[src/rtl/fetch_unit.sv]
// fetch_unit: instruction fetch stage that shares one memory port and feeds decode via valid/ready.
// Define FETCH_STATS_EN to add the o_stall_cnt / o_flush_cnt statistics ports.
module fetch_unit #(
  parameter int          DEPTH    = 4,
  parameter logic [31:0] RESET_PC = 32'h0000_0000
) (
  input  logic        i_clk,
  input  logic        i_rst,
  input  logic        i_redirect,
  input  logic [31:0] i_redirect_pc,
  output logic        o_mem_req,
  output logic [31:0] o_mem_addr,
  input  logic        i_mem_ack,
  input  logic [15:0] i_mem_data,
  output logic        o_valid,
  output logic [15:0] o_ir,
  output logic [31:0] o_pc,
`ifdef FETCH_STATS_EN
  input  logic        i_ready,
  output logic [31:0] o_stall_cnt,
  output logic [15:0] o_flush_cnt
`else
  input  logic        i_ready
`endif
);

  localparam int          AW         = $clog2(DEPTH);
  localparam logic [AW+1:0] L_DEPTH  = (AW+2)'(DEPTH);
  localparam logic [31:0] L_START_PC = RESET_PC & 32'hFFFF_FFFE;

  localparam logic [1:0] S_IDLE  = 2'd0;
  localparam logic [1:0] S_REQ   = 2'd1;
  localparam logic [1:0] S_FLUSH = 2'd2;

  logic [1:0]    r_state;
  logic [31:0]   r_fetchPc;
  logic [31:0]   r_memAddr;
  logic [AW-1:0] r_wrPtr;
  logic [AW-1:0] r_rdPtr;
  logic [AW:0]   r_memCount;
  logic          r_valid;
  logic [15:0]   r_ir;
  logic [31:0]   r_pc;
  logic [47:0]   r_mem [DEPTH];

  logic          w_pop;
  logic          w_push;
  logic          w_advance;
  logic [AW+1:0] w_total;
  logic [AW+1:0] w_totalNext;
  logic          w_space;
  logic [1:0]    w_stateNext;
  logic [31:0]   w_fetchPcNext;
  logic [31:0]   w_redirectPc;
  logic [47:0]   w_head;

  assign w_redirectPc = i_redirect_pc & 32'hFFFF_FFFE;
  assign w_pop        = r_valid & i_ready;
  assign w_push       = (r_state == S_REQ) & i_mem_ack & ~i_redirect;
  // The output register is the visible head; it refills from storage when empty or consumed.
  assign w_advance    = ~i_redirect & (r_memCount != '0) & (~r_valid | w_pop);
  assign w_head       = r_mem[r_rdPtr];

  always_comb begin
    w_total = {1'b0, r_memCount} + {{(AW+1){1'b0}}, r_valid};
    if (i_redirect) begin
      w_totalNext = '0;
    end else begin
      w_totalNext = w_total - {{(AW+1){1'b0}}, w_pop} + {{(AW+1){1'b0}}, w_push};
    end
    w_space = (w_totalNext < L_DEPTH);
  end

  always_comb begin
    w_fetchPcNext = r_fetchPc;
    if (i_redirect) begin
      w_fetchPcNext = w_redirectPc;
    end else if (w_push) begin
      w_fetchPcNext = r_fetchPc + 32'd2;
    end
  end

  // FLUSH keeps the abandoned request alive until memory acknowledges it.
  always_comb begin
    w_stateNext = r_state;
    case (r_state)
      S_IDLE: begin
        w_stateNext = w_space ? S_REQ : S_IDLE;
      end
      S_REQ: begin
        if (i_mem_ack) begin
          w_stateNext = (i_redirect || !w_space) ? S_IDLE : S_REQ;
        end else begin
          w_stateNext = i_redirect ? S_FLUSH : S_REQ;
        end
      end
      S_FLUSH: begin
        if (i_mem_ack) begin
          w_stateNext = w_space ? S_REQ : S_IDLE;
        end
      end
      default: begin
        w_stateNext = S_IDLE;
      end
    endcase
  end

  always_ff @(posedge i_clk or negedge i_rst) begin
    if (!i_rst) begin
      r_state    <= S_IDLE;
      r_fetchPc  <= L_START_PC;
      r_memAddr  <= L_START_PC;
      r_wrPtr    <= '0;
      r_rdPtr    <= '0;
      r_memCount <= '0;
      r_valid    <= 1'b0;
      r_ir       <= '0;
      r_pc       <= '0;
    end else begin
      r_state   <= w_stateNext;
      r_fetchPc <= w_fetchPcNext;
      if (w_stateNext == S_REQ) begin
        r_memAddr <= w_fetchPcNext;
      end

      if (i_redirect) begin
        r_wrPtr    <= '0;
        r_rdPtr    <= '0;
        r_memCount <= '0;
        r_valid    <= 1'b0;
      end else begin
        if (w_push) begin
          r_wrPtr <= r_wrPtr + AW'(1);
        end
        if (w_advance) begin
          r_rdPtr <= r_rdPtr + AW'(1);
        end
        r_memCount <= r_memCount + (AW+1)'(w_push) - (AW+1)'(w_advance);
        if (w_advance) begin
          r_valid <= 1'b1;
          r_pc    <= w_head[47:16];
          r_ir    <= w_head[15:0];
        end else if (w_pop) begin
          r_valid <= 1'b0;
        end
      end
    end
  end

  always_ff @(posedge i_clk) begin
    if (w_push) begin
      r_mem[r_wrPtr] <= {r_fetchPc, i_mem_data};
    end
  end

  assign o_mem_req  = (r_state != S_IDLE);
  assign o_mem_addr = r_memAddr;
  assign o_valid    = r_valid;
  assign o_ir       = r_ir;
  assign o_pc       = r_pc;

`ifdef FETCH_STATS_EN
  logic [31:0] r_stallCnt;
  logic [15:0] r_flushCnt;

  // Both counters stick at all-ones rather than wrapping.
  always_ff @(posedge i_clk or negedge i_rst) begin
    if (!i_rst) begin
      r_stallCnt <= '0;
      r_flushCnt <= '0;
    end else begin
      if (i_ready && !r_valid && !i_redirect && (r_stallCnt != '1)) begin
        r_stallCnt <= r_stallCnt + 32'd1;
      end
      if (i_redirect && (r_flushCnt != '1)) begin
        r_flushCnt <= r_flushCnt + 16'd1;
      end
    end
  end

  assign o_stall_cnt = r_stallCnt;
  assign o_flush_cnt = r_flushCnt;
`endif

endmodule

[config.mk]
export PLATFORM = asap7
export DESIGN_NAME = fetch_unit
export DESIGN_NICKNAME = d
export VERILOG_FILES = /design/src/rtl/fetch_unit.sv
export SDC_FILE = /design/constraint.sdc
export NUM_CORES = 1
export LEC_CHECK = 0
export ABC_AREA = 0
export BUFFER_PORTS_ARGS = -buffer_cell BUFx3_ASAP7_75t_R
export CELL_PAD_IN_SITES_DETAIL_PLACEMENT = 1
export CELL_PAD_IN_SITES_GLOBAL_PLACEMENT = 2
export CORE_UTILIZATION = 44
export CORNER = TC
export CTS_CLUSTER_DIAMETER = 10
export DETAILED_ROUTE_END_ITERATION = 8
export PLACE_DENSITY = 0.93
export SLEW_MARGIN = 20
export SYNTH_ARGS = -nofsm -noshare
export SYNTH_HDL_FRONTEND = slang
export SYNTH_SLANG_ARGS = --single-unit
export TNS_END_PERCENT = 100
[constraint.sdc]
# times in ps, capacitances in fF
create_clock -name i_clk -period 545 [get_ports i_clk]
set_input_delay 109 -clock i_clk [delete_from_list [all_inputs] [get_ports i_clk]]
set_output_delay 109 -clock i_clk [all_outputs]
set_load 2 [all_outputs]
==> run metrics, run 1 <==
crit-path max cell delay=just over 90 ps; Worst Path Buf+Inv=0; TritonCTS clock tree=done; via/cell ratio=7.44; overall routing resource usage=0.0945; area of the multi-input gates=roughly 95 sq um; most frequent cells in the layout=DFFHQNx1 (192), INVx1 (189), AND2x2 (177), AO21x1 (166), BUFx3 (148); RSZ-0062 raised after global routing=no; most used flip-flop cell after synthesis=DFFHQNx1; Die W=around 24 um; WP data required=between 600 and 700 ps; Worst setup SP type=flop; Synth Cell Area=~220 sq um; Routability Congestion=between 0.5 and 0.6; ys async rst share=0.389; CORE AREA=a little under 500 sq um; max-cap viol count=0; worst-margin pin slew=roughly 250 ps; RR Endpoint=o_mem_addr[31]; Starting Density=0.447; CP endpoint=o_mem_addr[31]; CTS sink count=roughly 310; Setup crit start=r_fetchPc[2]; commonest non-fill, non-tap cell in the layout=DFFHQNx1; vias=roughly 14,000; # IOs=approximately 140; outcome=completed; Reg2Reg Setup Slack=125 ps; crit share post-route=0.771; row count=81; HPWL Detailed=2950 um; maximum vdd ir drop=between 8 and 9 mV; CTS buffer count=19; Hold Buf Count CTS=0; Place WS=83.0 ps; total gr overflow=0; Worst-Skew Late Latency=between 80 and 90 ps; clock root buffer=BUFx8; critical path class=reg -> reg; CP max-delay cell=OR4x1; fraction of layout cells with a size suffix above 1=0.332; Die H=between 20 and 25 um; synth top area cells=DFFHQNx1 (26%), DFFASRHQNx1 (21%), AOI21x1 (7.6%); final antenna diode count=0; post-route worst setup slack=125 ps; count of cell types in the netlist=32; Top cell by count, worst path=OR3x1; Storage cell area=a little over 100 sq um; CP max FO=21; DIE AREA=between 500 and 600 sq um; initial DRC count=~250; Setup TNS Final=0 ps; Filler cells=a little over 3,000; Worst slew margin=0.227; pwr dens=12,900 mW/mm^2; CTS-repair resized insts=0; crit-path cells=OR3x1 > OR4x1 > OR3x1 > OR5x1 > OA221x2 > OA21x2; vias in the first global route=13,400; reg2reg path depth=6; Final Hold Viols=0; Hold Path Class=in -> reg; register area share after synthesis=0.474; Clock Skew=a little under 9 ps; Post-Synthesis Cells=around 1,600; FF-to-FF Start=r_fetchPc[2]; Setup Fix Bufs, Post-CTS=0; DRT Pass-1 Iters=4; clock transition at the registers of the reported paths=~17 ps; Final Net Count=~1,800; leakage=slightly below 200 nW; port buffer count=133; max-slew violations=0; Syn Area/Cell=roughly 0.14 sq um; fin crit period=around 420 ps; Avg WL per Cell=2.41 um; warnings from Yosys=1; crit-path leading delay family=simple AND/OR/NAND/NOR gates; DRC Markers=0; setup violators final=0; CP Data Arrival Time=around 500 ps; global-route wire length before repair=7160 um; CTS H-tree depth=1; fmax=roughly 2.4 GHz; Crit. path cell count=6; largest net degree at the start of global routing=approximately 140; Longest Clk Path Bufs=3; Yosys top cell by area=DFFHQNx1; endpoint class of the critical path=flop; Synth Register Bits=around 310; final wirelength=between 4000 and 5000 um; ANT nets after route=0; area share of the largest cell type after synthesis=0.259; Layout area overhead=9.76%
## cells in the mapped netlist (2+ instances only)
library cell  count
AND2x2          177
OAI21x1          12
OA221x2           2
NOR2x1           51
OR3x1            22
AO21x1          166
OA21x2           71
BUFx4f            3
AND3x1           12
XNOR2x2           9
OR5x1            11
BUFx2           125
OA22x2            2
INVx1           190
BUFx6f            2
OA211x2         102
XOR2x2           16
NOR3x1            4
NAND2x1          96
DFFASRHQNx1     122
AOI21x1         141
OR4x1            29
BUFx3            11
OR2x2            13
DFFHQNx1        192
## area by class of cell
type                       instances  share of cell area
clock buffer                      29              0.0299
timing repair buffer             157              0.0602
clock inverter                     4             0.00166
tie                              122              0.0225
inverter                         190              0.0351
sequential                       314               0.431
multi-input combinational        942               0.399
tap                              162              0.0199
## worst min-delay path by stage
stage	endpoint	start	cells after the start
6_report	r_fetchPc[18]	i_redirect_pc[18]	3
5_1_grt	r_fetchPc[18]	i_redirect_pc[18]	3
4_1_cts	r_fetchPc[18]	i_redirect_pc[18]	3
3_5_place_dp	o_ir[9]	o_ir[9]	1
3_3_place_gp	o_ir[3]	o_ir[3]	1
2_1_floorplan	o_ir[0]	o_ir[0]	1
## worst register-to-register path: cells and delay by family (launching register included)
kind               cells  stage delay [ps]
AOI/OAI and AO/OA      2               54
DFF                    1               93
and+or+nand+nor        4              267
## per-stage QoR
stage	utilization	cells	hold slack (ps)	area, sq um	power (mW)
after CTS	0.491	1920	35.1	237	3.07
after global placement	0.475	1887	57.8	229	2.54
final	0.491	1920	37.3	237	3.05
after detailed placement	0.475	1887	58.3	229	2.56
after global routing	0.491	1920	34.4	237	3.16
after floorplan	-	1709	56.0	221	2.32
## registers in the layout, indices dropped and copies added (netlist names), 3 cells and up
name        flops
r_mem         192
o_mem_addr     32
o_pc           32
r_fetchPc      32
o_ir           16
r_memCount      3
## cell families (layout without fill, tap and decap cells)
kind of cell,Yosys count,in the layout,synth area share
AOI/OAI and AO/OA,498,498,0.244
xor gates and xnor gates,25,25,0.0186
adders and majority gates,1,1,0.000945
buffers and inverters,331,380,0.0881
DFF,314,314,0.474
other,1,122,0.000203
and+or+nand+nor,418,418,0.175
## routing by layer
metal	wire, um	vias up	track usage
M2	1930	8133	0.234
M5	89	0	0.0121
M6	0	0	0
M3	2250	682	0.196
M1	-	5378	-
M4	361	88	0.0180
M7	0	-	0
## power breakdown
| part | total (mW) | leakage, nW | internal (mW) | switching, mW |
|---|---|---|---|---|
| logic | 1.24 | 116 | 0.670 | 0.569 |
| registers | 1.30 | 64.9 | 1.13 | 0.171 |
| clock network | 0.514 | 11.3 | 0.273 | 0.241 |
Power figures use the tool's default switching activity.
==> inputs of run 2 (changes only) <==
--- a/config.mk
+++ b/config.mk
@@ -9,11 +9,11 @@
 export BUFFER_PORTS_ARGS = -buffer_cell BUFx3_ASAP7_75t_R
 export CELL_PAD_IN_SITES_DETAIL_PLACEMENT = 1
 export CELL_PAD_IN_SITES_GLOBAL_PLACEMENT = 2
-export CORE_UTILIZATION = 44
+export CORE_UTILIZATION = 41
 export CORNER = TC
 export CTS_CLUSTER_DIAMETER = 10
 export DETAILED_ROUTE_END_ITERATION = 8
-export PLACE_DENSITY = 0.93
+export PLACE_DENSITY = 0.88
 export SLEW_MARGIN = 20
 export SYNTH_ARGS = -nofsm -noshare
 export SYNTH_HDL_FRONTEND = slang
==> constraint.sdc (replaced) <==
# times in ps, capacitances in fF
create_clock -name i_clk -period 429 [get_ports i_clk]
set_input_delay 85.8 -clock i_clk [delete_from_list [all_inputs] [get_ports i_clk]]
set_output_delay 85.8 -clock i_clk [all_outputs]
set_load 2 [all_outputs]
==> run 2 against run 1 <==
Net effect: worst setup slack lost 64 ps; sequential cell count is the same; wire length grew 1.9%; global-route usage shrank 0.31 points; cell area grew 2.0%; clock power grew 44%; clock skew grew 2.7 ps; cell count grew 1.9%; non-clock buffer count grew 27; utilization shrank 2.5 points; critical path depth is the same.
==> run metrics, run 2 (same netlist as run 1, synthesis figures left out) <==
Final Net Count=1,828 (+1.6%); CORE AREA=519 sq um (+7.5%); Routability Congestion=0.547 (+1.4%); Setup Fix Bufs, Post-CTS=0 (unchanged); CTS-repair resized insts=0 (unchanged); fin crit period=368 ps (-52.0 ps); TritonCTS clock tree=done; pwr dens=16,400 mW/mm^2 (+28%); max reg flops=192 (unchanged); crit-path leading delay family=simple AND/OR/NAND/NOR gates; HPWL Detailed=3040 um (+3.3%); max-cap viol count=0 (unchanged); Worst slew margin=0.543 (+0.316); vias in the first global route=13,900 (+3.4%); crit-path max cell delay=94 ps (about the same); fraction of layout cells with a size suffix above 1=0.343 (+0.0112); max-slew violations=0 (unchanged); clock transition at the registers of the reported paths=15 ps (-2 ps); FF-to-FF Start=r_fetchPc[17]; Worst-Skew Late Latency=93 ps (+5 ps); endpoint class of the critical path=flop; CP Data Arrival Time=451 ps (-50 ps); CTS buffer count=20 (+1); RSZ-0062 raised after global routing=no; Starting Density=0.416 (-0.0312); commonest non-fill, non-tap cell in the layout=DFFHQNx1; Final Hold Viols=0 (unchanged); Setup crit start=r_fetchPc[17]; CP max FO=9 (-57%); DIE AREA=622 sq um (+6.7%); Clock Skew=11.5 ps (+2.73 ps); setup violators final=0 (unchanged); port buffer count=133 (unchanged); via/cell ratio=7.32 (-1.6%); CTS H-tree depth=1 (unchanged); outcome=completed; Worst setup SP type=flop; most frequent cells in the layout=DFFHQNx1 (192), INVx1 (189), AND2x2 (177), BUFx3 (171), AO21x1 (166); WP data required=511 ps (-114 ps); total gr overflow=0 (unchanged); initial DRC count=282 (+12%); placed insts=1,919 (+1.7%); Avg WL per Cell=2.42 um (about the same); final wirelength=4720 um (+1.9%); critical path class=reg -> reg; Top cell by count, worst path=OR4x1; Setup TNS Final=0 ps (unchanged); Layout area overhead=11.9%; min-delay src=i_redirect_pc[25]; maximum vdd ir drop=4.77 mV (-42%); row count=84 (+3.7%); largest net degree at the start of global routing=77 (-47%); fmax=2.71 GHz (+14%); global-route wire length before repair=7340 um (+2.4%); crit-path cells=OR5x1 > OR4x1 > OR4x1 > OR4x1 > OA211x2 > OA21x2; M4 WL=347 um (-3.9%); worst-margin pin slew=146 ps (-101 ps); final antenna diode count=0 (unchanged); clock root buffer=BUFx8; # IOs=135 (unchanged); DRC Markers=0 (unchanged); CTS sink count=314 (unchanged); Largest Register=r_mem; Worst Path Buf+Inv=0 (unchanged); crit share post-route=0.859 (+0.0873); Hold Path Class=in -> reg; DRT Pass-1 Iters=4 (unchanged); M3 Wirelength=2320 um (+3.1%); Die W=24.9 um (+3.3%); Longest Clk Path Bufs=3 (unchanged); leakage=198 nW (+3.0%); overall routing resource usage=0.0914 (-0.00313); vias=14,300 (+0.26%); Die H=24.9 um (+3.3%); ANT nets after route=0 (unchanged); Hold Buf Count CTS=1 (+1); CP max-delay cell=DFFASRHQNx1; M2 WL=1950 um (+0.98%); final std cells w/o fill=1,956 (+1.9%)
## run 2: area by class of cell
type / instances / area [sq um]
inverters: 190 / 8.33
fillers: 3228 / 278
repair buffers: 184 / 16.8
clock buffers: 30 / 8.16
well taps: 168 / 4.90
tie cells: 122 / 5.34
clock inverters: 6 / 1.33
multi-input cells: 942 / 94.6
flip-flops and latches: 314 / 102
## run 2: final timing paths
kind / slack [ps] / end / cells after the start
max: 61 / o_mem_addr[28] / 6
min: 14 / r_fetchPc[25] / 3
max reg2reg: 61 / o_mem_addr[28] / 6
min reg2reg: 57 / o_ir[10] / 1
max in group asynchronous: 293 / r_memCount[1] / 3
min in group asynchronous: 16 / o_pc[24] / 2
## run 2: worst reg2reg max path, stage by stage, from the launching register on
cell	delay, ps
DFFASRHQNx1	94
OR5x1	69
OR4x1	41
OR4x1	51
OR4x1	41
OA211x2	40
OA21x2	25
## run 2: metal layers
layer	track usage	up-vias	part of all wire
M7	0	-	0
M6	0	0	0
M5	0.0131	0	0.022
M4	0.0168	90	0.073
M3	0.190	548	0.49
M2	0.223	8244	0.41
M1	-	5436	-
## run 2: metrics by stage
step            util  power (mW)  setup WS (ps)  instance area (sq um)  hold WS (ps)
2_1_floorplan      -        2.95           52.5                    221          56.0
3_3_place_gp   0.447        3.24           41.1                    232          58.0
3_5_place_dp   0.447        3.27           39.4                    232          58.2
4_1_cts        0.465        3.99           61.8                    242          8.93
5_1_grt        0.465        4.11           54.1                    242          9.22
6_report       0.465        3.97           60.6                    242          14.1
## run 2: power by group
| part | internal [mW] | switching, mW | total, mW |
|---|---|---|---|
| sequential | 1.43 | 0.198 | 1.63 |
| clock | 0.410 | 0.328 | 0.738 |
| combinational | 0.858 | 0.742 | 1.60 |
| total | 2.70 | 1.27 | 3.97 |
==> inputs of run 3 (changes only) <==
--- a/config.mk
+++ b/config.mk
@@ -13,7 +13,7 @@
 export CORNER = TC
 export CTS_CLUSTER_DIAMETER = 10
 export DETAILED_ROUTE_END_ITERATION = 8
-export PLACE_DENSITY = 0.88
+export PLACE_DENSITY_LB_ADDON = 0.1
 export SLEW_MARGIN = 20
 export SYNTH_ARGS = -nofsm -noshare
 export SYNTH_HDL_FRONTEND = slang
==> run 3 against run 2 <==
Net effect: first-iteration DRC count is 24% lower; global-route usage is 0.10 points higher; clock power is 11% lower; worst setup slack better by 1.5 ps; critical endpoint unchanged; largest cell class unchanged; highest routed layer unchanged.
==> run metrics, run 3 (same netlist as run 1, synthesis figures left out) <==
fin crit period=367 ps (-1.49 ps); final wirelength=4750 um (+0.64%); CTS sink count=314 (unchanged); RSZ-0062 raised after global routing=no; Switching Fraction=0.323 (+0.00352); max reg flops=192 (unchanged); hold_ws=13.1 ps (-0.922 ps); Hold Path Class=in -> reg; placed insts=1,917 (-0.10%); Setup TNS Final=0 ps (unchanged); Seq pwr share=0.418 (+0.007); Comb pwr share=0.413 (+0.010); RR Endpoint=o_mem_addr[28]; ANT nets after route=0 (unchanged); row count=84 (unchanged); via/cell ratio=7.29 (-0.41%); pwr dens=16,200 mW/mm^2 (-1.5%); largest net degree at the start of global routing=148 (+92%); Die W=24.9 um (unchanged); Layout area overhead=11.2%; maximum vdd ir drop=4.83 mV (+1.3%); NetSw=1.25 mW (-1.0%); overall routing resource usage=0.0924 (+0.00104); setup violators final=0 (unchanged); worst-margin pin slew=243 ps (+96.3 ps); max-cap viol count=0 (unchanged); Reg2Reg Setup Slack=62 ps (about the same); clock root buffer=BUFx8; Worst slew margin=0.242 (-0.301); outcome=completed; fraction of layout cells with a size suffix above 1=0.341 (-0.00184); CP Data Arrival Time=453 ps (+2 ps); fmax=2.73 GHz (+0.41%); Clock Skew=9.80 ps (-1.74 ps); Worst-Skew Late Latency=92 ps (about the same); vias=14,200 (-0.66%); TritonCTS clock tree=done; Setup Fix Bufs, Post-CTS=0 (unchanged); # IOs=135 (unchanged); final std cells w/o fill=1,951 (-0.26%); CORE AREA=519 sq um (unchanged); Worst Hold End=r_fetchPc[21]; Worst setup SP type=flop; critical path class=reg -> reg; CTS H-tree depth=1 (unchanged); hold depth=3 (unchanged); clock share of power=0.169 (-0.017); WP data required=515 ps (+3 ps); HPWL Detailed=2960 um (-2.8%); Internal Power=2.63 mW (-2.6%); DIE AREA=622 sq um (unchanged); most frequent cells in the layout=DFFHQNx1 (192), INVx1 (189), AND2x2 (177), BUFx3 (167), AO21x1 (166); Filler cells=3,226 (-0.062%); clock transition at the registers of the reported paths=17 ps (+3 ps); Final Hold Viols=0 (unchanged); final antenna diode count=0 (unchanged); reg2reg path depth=6 (unchanged); CP max FO=8 (-1); Largest Register=r_mem; commonest non-fill, non-tap cell in the layout=DFFHQNx1; FF-to-FF Start=r_fetchPc[19]; CTS buffer count=19 (-5.0%); DRT Pass-1 Iters=4 (unchanged); Longest Clk Path Bufs=3 (unchanged); DRC Markers=0 (unchanged); vias in the first global route=13,600 (-1.8%); Hold Buf Count CTS=0 (-1); Starting Density=0.416 (unchanged); port buffer count=133 (unchanged); CTS-repair resized insts=0 (unchanged); Routability Congestion=0.543 (-0.80%); crit share post-route=0.855 (-0.00346); total gr overflow=0 (unchanged); leakage=196 nW (-0.98%); min-delay src=i_redirect_pc[21]; initial DRC count=213 (-24%); max-slew violations=0 (unchanged); Final Net Count=1,824 (-0.22%); Die H=24.9 um (unchanged); Avg WL per Cell=2.44 um (+0.89%); global-route wire length before repair=7370 um (+0.44%); endpoint class of the critical path=flop
==> run 3: cell count changes in the layout (fill, tap and decap cells not counted), sizes merged <==
cell	delta
CKINVDC	-1
INV	+2
BUF	-6
==> run 3: worst max path at each step <==
stage / start / endpoint / depth (start not counted) / slack [ps]
finish: r_fetchPc[19] / o_mem_addr[28] / 6 / 62
global route: r_state[1] / r_mem[3][37] / 7 / 48
CTS: r_fetchPc[19] / o_mem_addr[28] / 6 / 64
detailed placement: i_redirect / o_mem_addr[26] / 8 / 37
global placement: i_redirect / o_mem_addr[26] / 8 / 40
floorplan: i_redirect / o_mem_addr[14] / 9 / 52
==> run 3: metal layers <==
layer | vias to the layer above | part of all wire | wire [um] | track usage
M1 | 5427 | - | - | -
M3 | 488 | 0.48 | 2280 | 0.189
M5 | 0 | 0.023 | 111 | 0.0136
M7 | - | 0 | 0 | 0
M4 | 85 | 0.058 | 277 | 0.0179
M6 | 0 | 0 | 0 | 0
M2 | 8223 | 0.44 | 2090 | 0.229
==> run 3: power by group through the flow <==
stage / Combinational [mW] / Clock (mW) / Sequential (mW)
floorplan: 1.33 / 0 / 1.62
global placement: 1.60 / 0 / 1.65
detailed placement: 1.61 / 0 / 1.66
CTS: 1.62 / 0.668 / 1.63
global route: 1.70 / 0.693 / 1.64
finish: 1.60 / 0.657 / 1.62
==> run 3: final cells by class <==
| class | instances | area, sq um | area share |
|---|---|---|---|
| sequential | 314 | 102 | 0.426 |
| clock inverter | 7 | 1.14 | 0.00474 |
| timing repair buffer | 181 | 16.9 | 0.0704 |
| clock buffer | 27 | 6.71 | 0.0279 |
| tie | 122 | 5.34 | 0.0222 |
| multi-input combinational | 942 | 94.6 | 0.394 |
| inverter | 190 | 8.33 | 0.0347 |
| tap | 168 | 4.90 | 0.0204 |
==> run 3: metrics by stage <==
step / cell area [sq um] / power (mW) / setup WS [ps] / util
detailed placement: 232 / 3.27 / 36.9 / 0.447
finish: 240 / 3.88 / 62.1 / 0.462
CTS: 240 / 3.92 / 64.2 / 0.462
floorplan: 221 / 2.95 / 52.5 / -
global placement: 232 / 3.25 / 39.7 / 0.447
global route: 240 / 4.04 / 48.4 / 0.462
==> run 3: worst max-delay path: stages (launching register included) <==
cell and delay [ps]:
DFFASRHQNx1 96, OR5x1 67, OR4x1 41, OR4x1 50, OR4x1 41, OA211x2 40, OA21x2 25
